**src/rtl/display_event_scheduler_if.sv**
```systemverilog
`default_nettype none
// ============================================================================
//  Module      : display_event_scheduler_if
//  Description : Bus bundle for the display event scheduler. Carries the
//                per-requester message post/accept signals, the serialized
//                valid/ready word stream and the status outputs.
//                master : requester/host side (drives requests, out_ready)
//                slave  : scheduler side (drives req_ready, stream, status)
//  Ports       : req_valid, req_fmt, req_argc, req_args, req_ready,
//                out_valid, out_data, out_last, out_ready, err_argc, msg_count
//  Revision    : 1.0  initial release
// ============================================================================
interface display_event_scheduler_if #(
  parameter int NREQ     = 4,
  parameter int MAX_ARGS = 4,
  parameter int DATA_W   = 32,
  parameter int FMT_W    = 16
);
  logic [NREQ-1:0]                 req_valid;
  logic [NREQ*FMT_W-1:0]           req_fmt;
  logic [NREQ*4-1:0]               req_argc;
  logic [NREQ*MAX_ARGS*DATA_W-1:0] req_args;
  logic [NREQ-1:0]                 req_ready;
  logic                            out_valid;
  logic [DATA_W-1:0]               out_data;
  logic                            out_last;
  logic                            out_ready;
  logic                            err_argc;
  logic [15:0]                     msg_count;

  modport master (
    output req_valid, req_fmt, req_argc, req_args, out_ready,
    input  req_ready, out_valid, out_data, out_last, err_argc, msg_count
  );

  modport slave (
    input  req_valid, req_fmt, req_argc, req_args, out_ready,
    output req_ready, out_valid, out_data, out_last, err_argc, msg_count
  );
endinterface
`default_nettype wire

```
**src/rtl/display_event_scheduler.sv**
```systemverilog
`default_nettype none
// ============================================================================
//  Module      : display_event_scheduler
//  Description : Round-robin scheduler sharing one $display event channel
//                between NREQ requesters. A granted message is serialized as
//                a header word, an optional timestamp word and its arguments.
//  Ports       : clk  - clock
//                rst  - synchronous reset, active-high
//                bus  - display_event_scheduler_if.slave (requests, stream,
//                       err_argc sticky flag, msg_count)
//  Options     : DISPLAY_SCHED_TIMESTAMP_EN - adds a free-running 32-bit
//                cycle counter, latched at grant and sent as a TS word;
//                header bit 7 flags its presence.
//  Revision    : 1.0  initial release
// ============================================================================
module display_event_scheduler #(
  parameter int NREQ     = 4,
  parameter int MAX_ARGS = 4,
  parameter int DATA_W   = 32,
  parameter int FMT_W    = 16
) (
  input  wire logic               clk,
  input  wire logic               rst,
  display_event_scheduler_if.slave bus
);

  typedef enum logic [1:0] {
    S_IDLE = 2'd0,
    S_HDR  = 2'd1,
    S_ARG  = 2'd2
`ifdef DISPLAY_SCHED_TIMESTAMP_EN
    ,S_TS  = 2'd3
`endif
  } state_t;

  localparam logic [3:0] C_MAX_ARGS = 4'(MAX_ARGS);

  state_t            state_q, state_d;
  logic [2:0]        rr_q, rr_d;
  logic [2:0]        gnt_q, gnt_d;
  logic [FMT_W-1:0]  fmt_q, fmt_d;
  logic [3:0]        argc_q, argc_d;
  logic [3:0]        idx_q, idx_d;
  logic [DATA_W-1:0] args_q [MAX_ARGS];
  logic [DATA_W-1:0] args_d [MAX_ARGS];
  logic              err_q, err_d;
  logic [15:0]       cnt_q, cnt_d;
`ifdef DISPLAY_SCHED_TIMESTAMP_EN
  logic [31:0]       tsc_q, tsc_d;
  logic [31:0]       ts_q, ts_d;
  logic [DATA_W+31:0] ts_ext;
`endif

  // Round-robin pick: lowest valid index at or above rr_q wins, otherwise
  // the lowest valid index overall (wrap-around).
  logic       any_hi;
  logic [2:0] g_hi, g_lo, g_sel;
  always_comb begin
    any_hi = 1'b0;
    g_hi   = '0;
    g_lo   = '0;
    for (int i = NREQ - 1; i >= 0; i--) begin
      if (bus.req_valid[i]) begin
        g_lo = 3'(i);
        if (3'(i) >= rr_q) begin
          any_hi = 1'b1;
          g_hi   = 3'(i);
        end
      end
    end
    g_sel = any_hi ? g_hi : g_lo;
  end

  // Payload of the requester being granted.
  logic [FMT_W-1:0]  fmt_sel;
  logic [3:0]        argc_sel;
  logic [DATA_W-1:0] args_sel [MAX_ARGS];
  always_comb begin
    fmt_sel  = '0;
    argc_sel = '0;
    for (int j = 0; j < MAX_ARGS; j++) args_sel[j] = '0;
    for (int i = 0; i < NREQ; i++) begin
      if (g_sel == 3'(i)) begin
        fmt_sel  = bus.req_fmt[i*FMT_W +: FMT_W];
        argc_sel = bus.req_argc[i*4 +: 4];
        for (int j = 0; j < MAX_ARGS; j++)
          args_sel[j] = bus.req_args[(i*MAX_ARGS+j)*DATA_W +: DATA_W];
      end
    end
  end

  // Header fields are packed from bit 0, then fitted to DATA_W.
  logic               ts_flag;
  logic [31:0]        hdr32;
  logic [DATA_W+31:0] hdr_ext;
  logic [DATA_W-1:0]  arg_word;
  always_comb begin
`ifdef DISPLAY_SCHED_TIMESTAMP_EN
    ts_flag = 1'b1;
    ts_ext  = {{DATA_W{1'b0}}, ts_q};
`else
    ts_flag = 1'b0;
`endif
    hdr32    = {16'(fmt_q), 5'd0, gnt_q, ts_flag, 3'd0, argc_q};
    hdr_ext  = {{DATA_W{1'b0}}, hdr32};
    arg_word = '0;
    for (int j = 0; j < MAX_ARGS; j++)
      if (idx_q == 4'(j)) arg_word = args_q[j];
  end

  logic [NREQ-1:0]   req_ready;
  logic              out_valid, out_last;
  logic [DATA_W-1:0] out_data;

  always_comb begin
    state_d   = state_q;
    rr_d      = rr_q;
    gnt_d     = gnt_q;
    fmt_d     = fmt_q;
    argc_d    = argc_q;
    idx_d     = idx_q;
    args_d    = args_q;
    err_d     = err_q;
    cnt_d     = cnt_q;
`ifdef DISPLAY_SCHED_TIMESTAMP_EN
    tsc_d     = tsc_q + 32'd1;
    ts_d      = ts_q;
`endif
    req_ready = '0;
    out_valid = 1'b0;
    out_data  = '0;
    out_last  = 1'b0;

    case (state_q)
      S_IDLE: begin
        if (|bus.req_valid) begin
          req_ready = NREQ'(1) << g_sel;
          gnt_d     = g_sel;
          fmt_d     = fmt_sel;
          argc_d    = (argc_sel > C_MAX_ARGS) ? C_MAX_ARGS : argc_sel;
          args_d    = args_sel;
          idx_d     = '0;
          if (argc_sel > C_MAX_ARGS) err_d = 1'b1;
          rr_d      = (g_sel == 3'(NREQ - 1)) ? 3'd0 : g_sel + 3'd1;
`ifdef DISPLAY_SCHED_TIMESTAMP_EN
          ts_d      = tsc_q;
`endif
          state_d   = S_HDR;
        end
      end

      S_HDR: begin
        out_valid = 1'b1;
        out_data  = hdr_ext[DATA_W-1:0];
`ifdef DISPLAY_SCHED_TIMESTAMP_EN
        if (bus.out_ready) state_d = S_TS;
`else
        out_last  = (argc_q == 4'd0);
        if (bus.out_ready) begin
          if (argc_q == 4'd0) begin
            state_d = S_IDLE;
            cnt_d   = cnt_q + 16'd1;
          end else begin
            state_d = S_ARG;
          end
        end
`endif
      end

`ifdef DISPLAY_SCHED_TIMESTAMP_EN
      S_TS: begin
        out_valid = 1'b1;
        out_data  = ts_ext[DATA_W-1:0];
        out_last  = (argc_q == 4'd0);
        if (bus.out_ready) begin
          if (argc_q == 4'd0) begin
            state_d = S_IDLE;
            cnt_d   = cnt_q + 16'd1;
          end else begin
            state_d = S_ARG;
          end
        end
      end
`endif

      S_ARG: begin
        out_valid = 1'b1;
        out_data  = arg_word;
        out_last  = (idx_q == argc_q - 4'd1);
        if (bus.out_ready) begin
          if (idx_q == argc_q - 4'd1) begin
            state_d = S_IDLE;
            cnt_d   = cnt_q + 16'd1;
          end else begin
            idx_d   = idx_q + 4'd1;
          end
        end
      end

      default: state_d = S_IDLE;
    endcase
  end

  always_ff @(posedge clk) begin
    if (rst) begin
      state_q <= S_IDLE;
      rr_q    <= '0;
      gnt_q   <= '0;
      fmt_q   <= '0;
      argc_q  <= '0;
      idx_q   <= '0;
      for (int j = 0; j < MAX_ARGS; j++) args_q[j] <= '0;
      err_q   <= 1'b0;
      cnt_q   <= '0;
`ifdef DISPLAY_SCHED_TIMESTAMP_EN
      tsc_q   <= '0;
      ts_q    <= '0;
`endif
    end else begin
      state_q <= state_d;
      rr_q    <= rr_d;
      gnt_q   <= gnt_d;
      fmt_q   <= fmt_d;
      argc_q  <= argc_d;
      idx_q   <= idx_d;
      args_q  <= args_d;
      err_q   <= err_d;
      cnt_q   <= cnt_d;
`ifdef DISPLAY_SCHED_TIMESTAMP_EN
      tsc_q   <= tsc_d;
      ts_q    <= ts_d;
`endif
    end
  end

  assign bus.req_ready = req_ready;
  assign bus.out_valid = out_valid;
  assign bus.out_data  = out_data;
  assign bus.out_last  = out_last;
  assign bus.err_argc  = err_q;
  assign bus.msg_count = cnt_q;

endmodule
`default_nettype wire

```
**src/flat_wrapper.sv**
```systemverilog
// flat-port wrapper written by rule: the top's interface ports become plain ports
module display_event_scheduler_flat 
#(
  parameter int NREQ     = 4,
  parameter int MAX_ARGS = 4,
  parameter int DATA_W   = 32,
  parameter int FMT_W    = 16
)
  (clk, rst, bus_req_valid, bus_req_fmt, bus_req_argc, bus_req_args, bus_out_ready, bus_req_ready, bus_out_valid, bus_out_data, bus_out_last, bus_err_argc, bus_msg_count);
  display_event_scheduler_if #(.NREQ(NREQ), .MAX_ARGS(MAX_ARGS), .DATA_W(DATA_W), .FMT_W(FMT_W)) bus_i ();
  input  wire logic clk;
  input  wire logic rst;
  input wire logic [$bits(bus_i.req_valid)-1:0] bus_req_valid;
  input wire logic [$bits(bus_i.req_fmt)-1:0] bus_req_fmt;
  input wire logic [$bits(bus_i.req_argc)-1:0] bus_req_argc;
  input wire logic [$bits(bus_i.req_args)-1:0] bus_req_args;
  input wire logic [$bits(bus_i.out_ready)-1:0] bus_out_ready;
  output wire logic [$bits(bus_i.req_ready)-1:0] bus_req_ready;
  output wire logic [$bits(bus_i.out_valid)-1:0] bus_out_valid;
  output wire logic [$bits(bus_i.out_data)-1:0] bus_out_data;
  output wire logic [$bits(bus_i.out_last)-1:0] bus_out_last;
  output wire logic [$bits(bus_i.err_argc)-1:0] bus_err_argc;
  output wire logic [$bits(bus_i.msg_count)-1:0] bus_msg_count;
  assign bus_i.req_valid = bus_req_valid;
  assign bus_i.req_fmt = bus_req_fmt;
  assign bus_i.req_argc = bus_req_argc;
  assign bus_i.req_args = bus_req_args;
  assign bus_i.out_ready = bus_out_ready;
  assign bus_req_ready = bus_i.req_ready;
  assign bus_out_valid = bus_i.out_valid;
  assign bus_out_data = bus_i.out_data;
  assign bus_out_last = bus_i.out_last;
  assign bus_err_argc = bus_i.err_argc;
  assign bus_msg_count = bus_i.msg_count;
  display_event_scheduler #(.NREQ(NREQ), .MAX_ARGS(MAX_ARGS), .DATA_W(DATA_W), .FMT_W(FMT_W)) u_core (.clk(clk), .rst(rst), .bus(bus_i));
endmodule
```
**config.mk**
```make
export PLATFORM = asap7
export DESIGN_NAME = display_event_scheduler_flat
export DESIGN_NICKNAME = d
export VERILOG_FILES = /design/src/rtl/display_event_scheduler_if.sv /design/src/rtl/display_event_scheduler.sv /design/src/flat_wrapper.sv
export SDC_FILE = /design/constraint.sdc
export NUM_CORES = 1
export LEC_CHECK = 0
export ABC_AREA = 0
export BUFFER_PORTS_ARGS = -buffer_cell BUFx2_ASAP7_75t_R
export CORE_ASPECT_RATIO = 0.9
export CORE_MARGIN = 2
export CORE_UTILIZATION = 55
export CORNER = WC
export CTS_CLUSTER_SIZE = 25
export DETAILED_ROUTE_END_ITERATION = 10
export PLACE_DENSITY = 0.89
export SYNTH_ARGS = -nofsm -noshare
export SYNTH_HDL_FRONTEND = slang
export SYNTH_SLANG_ARGS = --single-unit
```
**constraint.sdc**
```tcl
# times in ps, capacitances in fF
create_clock -name clk -period 1010 [get_ports clk]
set_input_delay 101 -clock clk [delete_from_list [all_inputs] [get_ports clk]]
set_output_delay 101 -clock clk [all_outputs]
set_load 5 [all_outputs]
```
---- Word level (Yosys, flattened, before mapping) ----
Cells that the tools add are included.
storage, ports and cells
  register bits after elaboration ......... 177
  bits of input ports ..................... 599
  word-level logic and storage cells ...... 109
operators by class
  add/sub/neg operators ................... 4
  order comparisons ....................... 5
  eq/ne operators ......................... 15
  shift operators ......................... 1
  multiplexer cells ....................... 59
  reduce and logical (&&, ||, !) cells .... 13
operators by type and width
  operator                 count
  $mux W128                4
  $mux W16                 8
  $mux W32                 4
  $pmux W32 S2             1
  $mux W4                  10
  $pmux W16 S2             1
  $mux W3                  9
  $mux W2                  10
  $add A16 B1 Y16 const B  1
  $mux W1                  9
  $eq A4 B2 Y1 const B     2
  $logic_not A4 Y1         2
  $pmux W4 S2              1
  $reduce_and A4 Y1        2
  $eq A3 B2 Y1 const B     2
  $ge A1 B3 Y1 const A     2
  $ge A2 B3 Y1 const A     2
  $ne A2 B1 Y1 const B     3
  $ne A2 B2 Y1 const B     3
  $pmux W2 S3              1
  $reduce_and A5 Y1        1
  $add A4 B1 Y4 const B    1
  $eq A4 B1 Y1 const B     1
  $eq A4 B4 Y1             1
  other kinds (15)         16

---- Longest topological paths before layout ----
Gate-level depths: netlist of run 1.
  word-level depth ........................ 17
  gate-level depth with buffers ........... 11

---- Worst setup path after synthesis of run 1 ----
Ideal clock, no wire load.
  path type ............................... flip-flop to flip-flop
  from .................................... reg u_core.rr_q[1]
  to ...................................... reg u_core.args_q[27] (netlist name)
  setup time .............................. 7.9 ps
  arrival time ............................ 529.7 ps
  required time ........................... 1002.1 ps
  slack ................................... 472.3 ps
  cell stages (with the launch flop) ...... 11
  period minus slack after synthesis ...... 537.7 ps
  cells stage by stage .................... DFFHQNx1 -> AND2x4 -> AO21x2 -> AO221x1 -> BUFx6f -> BUFx3 -> BUFx2 -> AO21x1 -> AO222x2 -> OA211x2 -> BUFx6f
between the ends
  cells in the longest elaborated chain, start to end .. 15
ends and longest elaborated chain
  what                                       line                            source
  from (decl)                                display_event_scheduler.sv:39   logic [2:0] rr_q, rr_d;
  from (signal assigned)                     display_event_scheduler.sv:221  rr_q <= rr_d;
  $ge A2 B3 Y1                               display_event_scheduler.sv:65   if (3'(i) >= rr_q) begin
  $mux W2 / $mux W1 (equally long branches)  display_event_scheduler.sv:65
  $mux W3 / $mux W1 (equally long branches)  display_event_scheduler.sv:63   if (bus.req_valid[i]) begin
  $mux W3 / $mux W1 (equally long branches)  display_event_scheduler.sv:65
  $mux W3 / $mux W1 (equally long branches)  display_event_scheduler.sv:63
  $mux W3 / $mux W1 (equally long branches)  display_event_scheduler.sv:65
  $mux W3 / $mux W1 (equally long branches)  display_event_scheduler.sv:63
  $mux W3 / $mux W1 (equally long branches)  display_event_scheduler.sv:65
  $mux W3 / $mux W1 (equally long branches)  display_event_scheduler.sv:63
  $mux W3 (*)                                display_event_scheduler.sv:71   g_sel = any_hi ? g_hi : g_lo;
  $logic_not A3 Y1                           display_event_scheduler.sv:83   if (g_sel == 3'(i)) begin
  $mux W128 (3 in series)                    display_event_scheduler.sv:83
  $mux W128 (*)                              display_event_scheduler.sv:83
  to (signal assigned)                       display_event_scheduler.sv:226  args_q <= args_d;
  to (decl)                                  display_event_scheduler.sv:44   logic [DATA_W-1:0] args_q [MAX_ARGS];
Every way passes the cells marked *; elsewhere a longest branch is shown, timed or not.
A chain may end at the register's enable or synchronous reset.

---- Worst setup path after layout of run 1 ----
  from .................................... reg u_core.idx_q[1]
  to ...................................... out bus_out_data[16]
between the ends
  cells in the longest elaborated chain, start to end .. 6
ends and longest elaborated chain
  what                    line                            source
  from (decl)             display_event_scheduler.sv:43   logic [3:0] idx_q, idx_d;
  from (signal assigned)  display_event_scheduler.sv:225  idx_q <= idx_d;
  $logic_not A4 Y1        display_event_scheduler.sv:108  if (idx_q == 4'(j)) arg_word = args_q[j];
  $mux W32 (3 in series)  display_event_scheduler.sv:108
  $mux W32 (*)            display_event_scheduler.sv:108
  $pmux W32 S2 (*)        display_event_scheduler.sv:134  case (state_q)
  to (decl)               flat_wrapper.sv:20              output wire logic [$bits(bus_i.out_data)-1:0] bus_out_data;
Marked as above.

==> insert_results.sql, run 1 <==
INSERT INTO impl_metrics (metric_group, metric, value, unit) VALUES
('status', 'run_status', 'completed', ''),
('setup_path', 'worstPathCellList', 'INVx1, OR3x1, BUFx2, OA222x2, OA21x2, OAI22x1, BUFx2', ''),
('sta', 'setup_viol_count_final', '0', ''),
('min_path', 'hp-class', 'input port to flip-flop', ''),
('clock_network', 'tritoncts', 'built', ''),
('finish', 'total_inserted_antenna_cells', '0', ''),
('sta', 'period_needed', '805', 'ps'),
('finish', 'fin_cells', '2066', ''),
('sta', 'worstMarginPinSlew', '299', 'ps'),
('setup_path', 'worst_ep_arrival_time', '704', 'ps'),
('floorplanning', 'die-area', '541', 'um^2'),
('clock_network', 'clkSinkCount', '174', ''),
('drt', 'drt_iter0_drc', '548', ''),
('finish', 'synthToLayoutAreaGrowth', '13.5', '%'),
('drt', 'viasPerCell', '8.71', ''),
('sta', 'rsz0062_at_grt', 'false', ''),
('clock_network', 'clock_tree.root_cell', 'BUFx4_ASAP7_75t_R', ''),
('global_route', 'grt_total_usage', '0.150', ''),
('floorplanning', 'rows', '67', ''),
('power', 'pwr_density_cell', '2850', 'nW/um^2'),
('drt', 'drt_drc_violations_left', '0', ''),
('logic_synthesis', 'ys.flop_type', 'DFFHQNx1_ASAP7_75t_R', ''),
('floorplanning', 'height_of_the_die', '22.3', 'um'),
('setup_path', 'buf_inv_stages_crit_path', '3', ''),
('place', 'finalWeightedCongestion', '0.638', ''),
('logic_synthesis', 'syn-num-nets', '2135', ''),
('sta', 'timing_hold_violations_final', '0', ''),
('drt', 'ant_nets', '0', ''),
('setup_path', 'timing.critical_path.slowest_stage_cell', 'DFFHQNx1_ASAP7_75t_R', ''),
('logic_synthesis', 'synthesis.area', '204', 'um^2'),
('place', 'io_buffers', '653', ''),
('sta', 'max-slew-margin-rel', '0.0651', ''),
('finish', 'fraction_of_layout_cells_with_a_size_suffix_above_1', '0.654', ''),
('sta', 'postLayoutSetupSlackWorst', '205', 'ps'),
('logic_synthesis', 'number_of_register_bits_inferred_by_synthesis', '174', ''),
('clock_network', 'ctsHtreeMaxLevel', '4', ''),
('power', 'share_seq_of_total_power', '0.343', ''),
('power', 'switching_share', '0.337', ''),
('setup_path', 'worst-endpoint-required', '909', 'ps'),
('floorplanning', 'fp.dieW', '24.3', 'um'),
('power', 'power.total', '659', 'uW'),
('power', 'netSwitchingPower', '222', 'uW'),
('logic_synthesis', 'avgSynthCellArea', '0.133', 'um^2'),
('logic_synthesis', 'synthesis.instances', '1536', ''),
('flow_run', 'timing.max_cap.violations', '0', ''),
('logic_synthesis', 'netlist-cell-type-count', '38', ''),
('clock_network', 'clkTransAtPathRegs', '27', 'ps'),
('drt', 'wl', '7.14', 'mm'),
('finish', 'mostFrequentLayoutCell', 'BUFx2_ASAP7_75t_R', ''),
('sta', 'period_share', '0.797', ''),
('power', 'pwr-share-clk', '0.208', ''),
('finish', 'top_library_cells_by_usage_in_the_layout_fill_and_taps_aside', 'BUFx2_ASAP7_75t_R, DFFHQNx1_ASAP7_75t_R, AO21x1_ASAP7_75t_R', ''),
('global_route', 'grt_pass1_vias', '16118', ''),
('setup_path', 'crit_family', 'buffers and inverters', ''),
('place', 'dp_cells', '2034', ''),
('logic_synthesis', 'synth-seq-area-share', '0.249', ''),
('sta', 'setup-tns-final', '0', 'ps'),
('setup_path', 'setup_cp_type', 'flip-flop to output port', ''),
('finish', 'fin_nets', '2518', ''),
('floorplanning', 'floorplan.initialDensity', '0.558', ''),
('power', 'static_leakage', '2790', 'nW'),
('drt', 'routed-via-count', '17988', ''),
('setup_path', 'startpoint_type', 'flip-flop', ''),
('global_route', 'grt.overflow.total', '0', ''),
('global_route', 'grt_start_max_net_pins', '100', ''),
('clock_network', 'clkLatencyLatePin', '131', 'ps'),
('floorplanning', 'ioPinCount', '654', ''),
('setup_path', 'cpPeakStageDelay', '118', 'ps'),
('power', 'largest_vdd_supply_drop', '0.00143', 'V'),
('floorplanning', 'standard_cell_core_area', '365', 'um^2'),
('setup_path', 'end_kind', 'output port', '');
final cells by class:
cell class | count | area [um^2]
Timing Repair Buffer | 680 | 50.3
Fill cell | 1776 | 134
Sequential cell | 174 | 50.7
Inverter | 34 | 1.55
Clock buffer | 19 | 3.69
Multi-Input combinational cell | 1012 | 119
Tap cell | 134 | 3.91
Clock inverter | 13 | 2.55
logic make-up (layout without fill, tap and decap cells):
group	after synthesis	in the layout	synth area share
buffers and inverters	350	746	0.169
and+or+nand+nor	404	404	0.205
AOI/OAI and AO/OA	606	606	0.376
xor gates and xnor gates	2	2	0.00157
DFF	174	174	0.249
worst min-delay path, cell delays in order:
cell                 delay (ps)
BUFx2_ASAP7_75t_R            28
AO21x1_ASAP7_75t_R           33
AOI21x1_ASAP7_75t_R          15
stage by stage:
step                utilization  hold WS [ps]  instance area [um^2]
finish                    0.633          27.2                   231
global route              0.633          19.6                   231
floorplan                     -           104                   204
CTS                       0.633          23.2                   231
detailed placement        0.616          94.9                   225
global placement          0.616          94.6                   225
power by group through the flow:
| stage | Clock, mW | Sequential (mW) | Combinational (mW) |
|---|---|---|---|
| floorplan | 0 | 0.224 | 0.295 |
| global placement | 0 | 0.231 | 0.288 |
| detailed placement | 0 | 0.231 | 0.291 |
| CTS | 0.138 | 0.226 | 0.292 |
| global route | 0.143 | 0.228 | 0.305 |
| finish | 0.137 | 0.226 | 0.296 |
state kept, by name, indices dropped and copies added (netlist names):
register              count
u_core.args_q           128
u_core.bus.msg_count     16
u_core.fmt_q             16
u_core.bus.err_argc       1
u_core.argc_q             3
u_core.gnt_q              2
u_core.idx_q              4
u_core.rr_q               2
u_core.state_q            2
routing by layer:
| layer | global-route usage | wire [um] | vias up |
|---|---|---|---|
| M1 | - | - | 6448 |
| M2 | 0.311 | 2330 | 9264 |
| M3 | 0.249 | 2850 | 1833 |
| M4 | 0.100 | 1280 | 431 |
| M5 | 0.0859 | 671 | 10 |
| M6 | 0.00125 | 6 | 2 |
| M7 | 0 | 0 | - |
path summary, 6_finish.rpt:
check	start	end	slack [ps]	cells after the start
worst max-delay path	u_core.idx_q[1]$_SDFFE_PP0P_	bus_out_data[16]	205	7
worst min register to register	u_core.bus.err_argc$_SDFFE_PP0P_	u_core.bus.err_argc$_SDFFE_PP0P_	95	2
worst min-delay path	bus_out_ready	u_core.state_q[1]$_SDFFE_PP0P_	27	3
worst max register to register	u_core.rr_q[1]$_SDFFE_PP0P_	u_core.args_q[82]$_SDFFE_PP0P_	284	7
synth_stat cells (all sizes together), types with 3 or more instances:
| cell | n | area share |
|---|---|---|
| DFFHQN | 174 | 0.25 |
| AO222 | 144 | 0.12 |
| OAI22 | 21 | 0.015 |
| OA211 | 158 | 0.090 |
| AND5 | 3 | 0.0017 |
| OAI21 | 7 | 0.0040 |
| AOI211 | 8 | 0.0069 |
| NAND2 | 162 | 0.069 |
| AOI221 | 3 | 0.0030 |
| AND4 | 4 | 0.0020 |
| OR3 | 11 | 0.0047 |
| NOR2 | 26 | 0.011 |
| BUF | 316 | 0.16 |
| AO21 | 174 | 0.075 |
| AND2 | 157 | 0.097 |
| OA21 | 49 | 0.025 |
| AOI21 | 3 | 0.0017 |
| INV | 34 | 0.0074 |
| OR2 | 4 | 0.0017 |
| OR4 | 7 | 0.0035 |
| AND3 | 27 | 0.012 |
| AO32 | 3 | 0.0017 |
| OA222 | 32 | 0.027 |
Note: power is estimated with default switching activity, not from simulation.
==> run 2, diff against run 1 <==
Settings changed: ABC_AREA 0 to 1, CORE_UTILIZATION 55 to 50, PLACE_DENSITY 0.89 to 0.83.
Clock period 1010 ps to 755 ps, I/O delays scaled along.
==> run 2 against run 1 <==
  * Sequential cell count is the same
  * Combinational power rose by 48%
  * Register-to-register slack worse by 240 ps
  * Power grew 40%
  * Critical path type unchanged
  * Critical endpoint is now bus_out_data[3]
  * Largest cell class unchanged
  * Largest power group unchanged
==> insert_results.sql, run 2 <==
INSERT INTO impl_metrics (metric_group, metric, value, unit) VALUES
('setup_path', 'startpoint_type', 'flip-flop', ''),
('sta', 'timing_hold_violations_final', '0', ''),
('flow_run', 'timing.max_cap.violations', '0', ''),
('logic_synthesis', 'synth_top_cells_by_area', 'DFFHQNx1_ASAP7_75t_R, AOI21x1_ASAP7_75t_R, AO21x1_ASAP7_75t_R, AO22x1_ASAP7_75t_R, OA21x2_ASAP7_75t_R', ''),
('logic_synthesis', 'synth-simple-area-share', '0.0831', ''),
('place', 'io_buffers', '653', ''),
('setup_path', 'end_kind', 'output port', ''),
('power', 'switching_share', '0.383', ''),
('logic_synthesis', 'synthesis.area', '186', 'um^2'),
('global_route', 'grt_first_pass_wirelength', '11.4', 'mm'),
('place', 'finalWeightedCongestion', '0.663', ''),
('drt', 'drt_drc_violations_left', '0', ''),
('finish', 'top_library_cells_by_usage_in_the_layout_fill_and_taps_aside', 'BUFx2_ASAP7_75t_R, AOI21x1_ASAP7_75t_R, AO21x1_ASAP7_75t_R', ''),
('power', 'largest_vdd_supply_drop', '0.00234', 'V'),
('logic_synthesis', 'synth.largest_area_cell', 'DFFHQNx1_ASAP7_75t_R', ''),
('drt', 'detailroute.wirelength.m4', '1.32', 'mm'),
('clock_network', 'clkTransAtPathRegs', '31', 'ps'),
('sta', 'fmax', '1390', 'MHz'),
('logic_synthesis', 'synth.most_common_cell', 'AOI21x1_ASAP7_75t_R', ''),
('setup_path', 'crit_path_max_fanout', '31', ''),
('logic_synthesis', 'largest_family_of_logic_cells_by_synthesized_area', 'compound AO/OA/AOI/OAI gates', ''),
('drt', 'drt_pre_antenna_iters', '4', ''),
('logic_synthesis', 'asyncSetResetFlopFracSynth', '0', ''),
('logic_synthesis', 'number_of_register_bits_inferred_by_synthesis', '174', ''),
('setup_path', 'setup_cp_type', 'flip-flop to output port', ''),
('drt', 'ant_nets', '0', ''),
('global_route', 'grt_most_used_layer', 'M2', ''),
('power', 'pwr_density_cell', '3480', 'nW/um^2'),
('setup_path', 'critical_path.reg2reg.startpoint', 'u_core.rr_q[1]$_SDFFE_PP0P_', ''),
('global_route', 'grt.overflow.total', '0', ''),
('logic_synthesis', 'post_synthesis_compound_gate_area_fraction', '0.535', ''),
('logic_synthesis', 'yosys.area_share.adder', '0', ''),
('drt', 'route.m3.wl', '3.70', 'mm'),
('sta', 'rsz0062_at_grt', 'false', ''),
('drt', 'viasPerCell', '7.79', ''),
('place', 'dp_hpwl', '6.03', 'mm'),
('finish', 'number_of_flip_flops_in_the_largest_register', '128', ''),
('logic_synthesis', 'synth-seq-area-share', '0.272', ''),
('sta', 'period_needed', '719', 'ps'),
('finish', 'fraction_of_layout_cells_with_a_size_suffix_above_1', '0.534', ''),
('logic_synthesis', 'synthesis.instances', '1507', ''),
('setup_path', 'r2r_slack', '44', 'ps'),
('sta', 'setup-tns-final', '0', 'ps'),
('power', 'static_leakage', '3070', 'nW'),
('power', 'power.internal', '568', 'uW'),
('logic_synthesis', 'syn-num-nets', '2106', ''),
('finish', 'synthToLayoutAreaGrowth', '42.7', '%'),
('status', 'run_status', 'completed', ''),
('clock_network', 'clock_tree.root_cell', 'BUFx4_ASAP7_75t_R', ''),
('global_route', 'global_route.usage.m3', '0.326', ''),
('clock_network', 'ctsHtreeMaxLevel', '4', ''),
('global_route', 'grt_total_usage', '0.171', ''),
('logic_synthesis', 'post_synthesis_share_of_cell_area_spent_on_xor_and_xnor_gates', '0.0146', ''),
('setup_path', 'worst_ep_arrival_time', '643', 'ps'),
('drt', 'detail_route.wirelength.m2', '2.46', 'mm'),
('power', 'power.share.combinational', '0.474', ''),
('floorplanning', 'ioPinCount', '654', ''),
('clock_network', 'number_of_buffers_inserted_during_clock_tree_synthesis', '17', ''),
('setup_path', 'startpoint', 'u_core.idx_q[0]$_SDFFE_PP0P_', ''),
('global_route', 'global_route.usage.m4', '0.0965', ''),
('min_path', 'startpoint_of_the_lowest_slack_hold_path', 'bus_req_args[129]', ''),
('power', 'share_seq_of_total_power', '0.318', ''),
('setup_path', 'worst-endpoint-required', '680', 'ps'),
('floorplanning', 'rows', '67', ''),
('drt', 'routed-via-count', '20442', ''),
('floorplanning', 'floorplan.initialDensity', '0.509', ''),
('floorplanning', 'die-area', '543', 'um^2'),
('sta', 'max-slew-margin-rel', '0.156', ''),
('finish', 'fin_nets', '3075', ''),
('min_path', 'hp-class', 'input port to flip-flop', ''),
('power', 'pwr-share-clk', '0.208', ''),
('logic_synthesis', 'synth_commonest_cells', 'AOI21x1_ASAP7_75t_R, AO21x1_ASAP7_75t_R, DFFHQNx1_ASAP7_75t_R', ''),
('sta', 'final.setup_skew', '8.35', 'ps'),
('sta', 'worstMarginPinSlew', '270', 'ps'),
('place', 'place_area', '230', 'um^2'),
('sta', 'maxSlewViolCount', '0', ''),
('global_route', 'grt.m2_usage', '0.329', ''),
('global_route', 'grt_start_max_net_pins', '91', ''),
('clock_network', 'clkSinkCount', '174', ''),
('finish', 'mostFrequentLayoutCell', 'BUFx2_ASAP7_75t_R', ''),
('logic_synthesis', 'avgSynthCellArea', '0.124', 'um^2'),
('power', 'netSwitchingPower', '354', 'uW'),
('floorplanning', 'height_of_the_die', '22.3', 'um'),
('clock_network', 'ctsLongestPathBuffers', '2', ''),
('clock_network', 'tritoncts', 'built', ''),
('sta', 'period_share', '0.952', ''),
('global_route', 'grt_pass1_vias', '18831', ''),
('drt', 'wl', '8.22', 'mm'),
('finish', 'total_inserted_antenna_cells', '0', ''),
('drt', 'drt_iter0_drc', '508', ''),
('floorplanning', 'standard_cell_core_area', '366', 'um^2'),
('logic_synthesis', 'synthesis.yosys.warnings', '1', ''),
('floorplanning', 'fp.dieW', '24.3', 'um'),
('logic_synthesis', 'netlist-cell-type-count', '33', ''),
('finish', 'largest-register', 'u_core.args_q', ''),
('drt', 'avgRoutedWirePerCell', '3.13', 'um'),
('sta', 'setup_viol_count_final', '0', ''),
('logic_synthesis', 'ys.flop_type', 'DFFHQNx1_ASAP7_75t_R', ''),
('finish', 'post_route_cell_area', '266', 'um^2'),
('logic_synthesis', 'synth_top_area_frac', '0.272', ''),
('clock_network', 'clkLatencyLatePin', '133', 'ps');
[run 2: cell count changes in the layout (fill, tap and decap cells not counted), sizes merged, moves of 29 or more]
cell	previous run	this run
NOR2	26	55
AO22	2	127
AOI21	3	296
OA211	158	2
NAND2	162	46
AO222	144	0
AO21	174	236
OA222	32	0
BUF	699	1110
OA21	49	138
AND2	157	31
INV	42	131
[run 2: cell type report]
| class | instances | area (um^2) |
|---|---|---|
| Timing Repair Buffer | 1092 | 80.4 |
| Multi-Input combinational cell | 1065 | 118 |
| Clock buffer | 18 | 3.48 |
| Clock inverter | 14 | 3.66 |
| Inverter | 126 | 5.74 |
| Tap cell | 134 | 3.91 |
| Sequential cell | 174 | 50.7 |
| Fill cell | 1536 | 100 |
[run 2: what timing repair did]
action,4_1_cts,5_1_grt
setup buffers,0,0
endpoints found under the hold margin,98,64
gates resized for setup,0,0
setup endpoints to repair,0,0
hold buffers,311,86
[run 2: worst paths after layout]
path,depth (start not counted),to
worst max-delay path,6,bus_out_data[3]
worst min-delay path,4,u_core.args_q[97]$_SDFFE_PP0P_
worst max register to register,11,u_core.fmt_q[1]$_SDFFE_PP0P_
worst min register to register,1,u_core.bus.err_argc$_SDFFE_PP0P_
[run 2: stage by stage]
step / setup slack, ps / instances / hold slack, ps / total power [mW] / util
2_1_floorplan: 197 / 1507 / 76.4 / 0.592 / -
3_3_place_gp: 145 / 2194 / 79.3 / 0.669 / 0.627
3_5_place_dp: 122 / 2194 / 80.0 / 0.673 / 0.627
4_1_cts: 33.5 / 2537 / 0.0126 / 0.903 / 0.709
5_1_grt: 3.48 / 2623 / -0.109 / 0.949 / 0.726
6_report: 36.1 / 2623 / 5.33 / 0.926 / 0.726
[run 2: worst max-delay path, cell delays in order, from the launching register on]
cell	delay (ps)
DFFHQNx1_ASAP7_75t_R	127
NOR2x1_ASAP7_75t_R	56
AND2x2_ASAP7_75t_R	49
INVx2_ASAP7_75t_R	101
NOR2x1_ASAP7_75t_R	60
OA21x2_ASAP7_75t_R	51
BUFx2_ASAP7_75t_R	45
[run 2: power groups by stage]
stage          clock network (mW)  registers (mW)  logic (mW)
4_1_cts                     0.192           0.293       0.417
3_3_place_gp                    0           0.301       0.368
6_report                    0.192           0.294       0.439
5_1_grt                     0.199           0.295       0.455
3_5_place_dp                    0           0.301       0.372
2_1_floorplan                   0           0.294       0.298
[run 2: cell families after synthesis]
| group | Yosys count |
|---|---|
| AO/OA/AOI/OAI | 886 |
| flip-flops | 174 |
| buffers and inverters | 268 |
| AND/OR/NAND/NOR | 162 |
| XOR/XNOR | 17 |
[run 2: layer usage]
metal	part of all wire	vias up
M7	0	-
M6	0	4
M5	0.090	6
M4	0.16	499
M3	0.45	2205
M2	0.30	10370
M1	-	7358
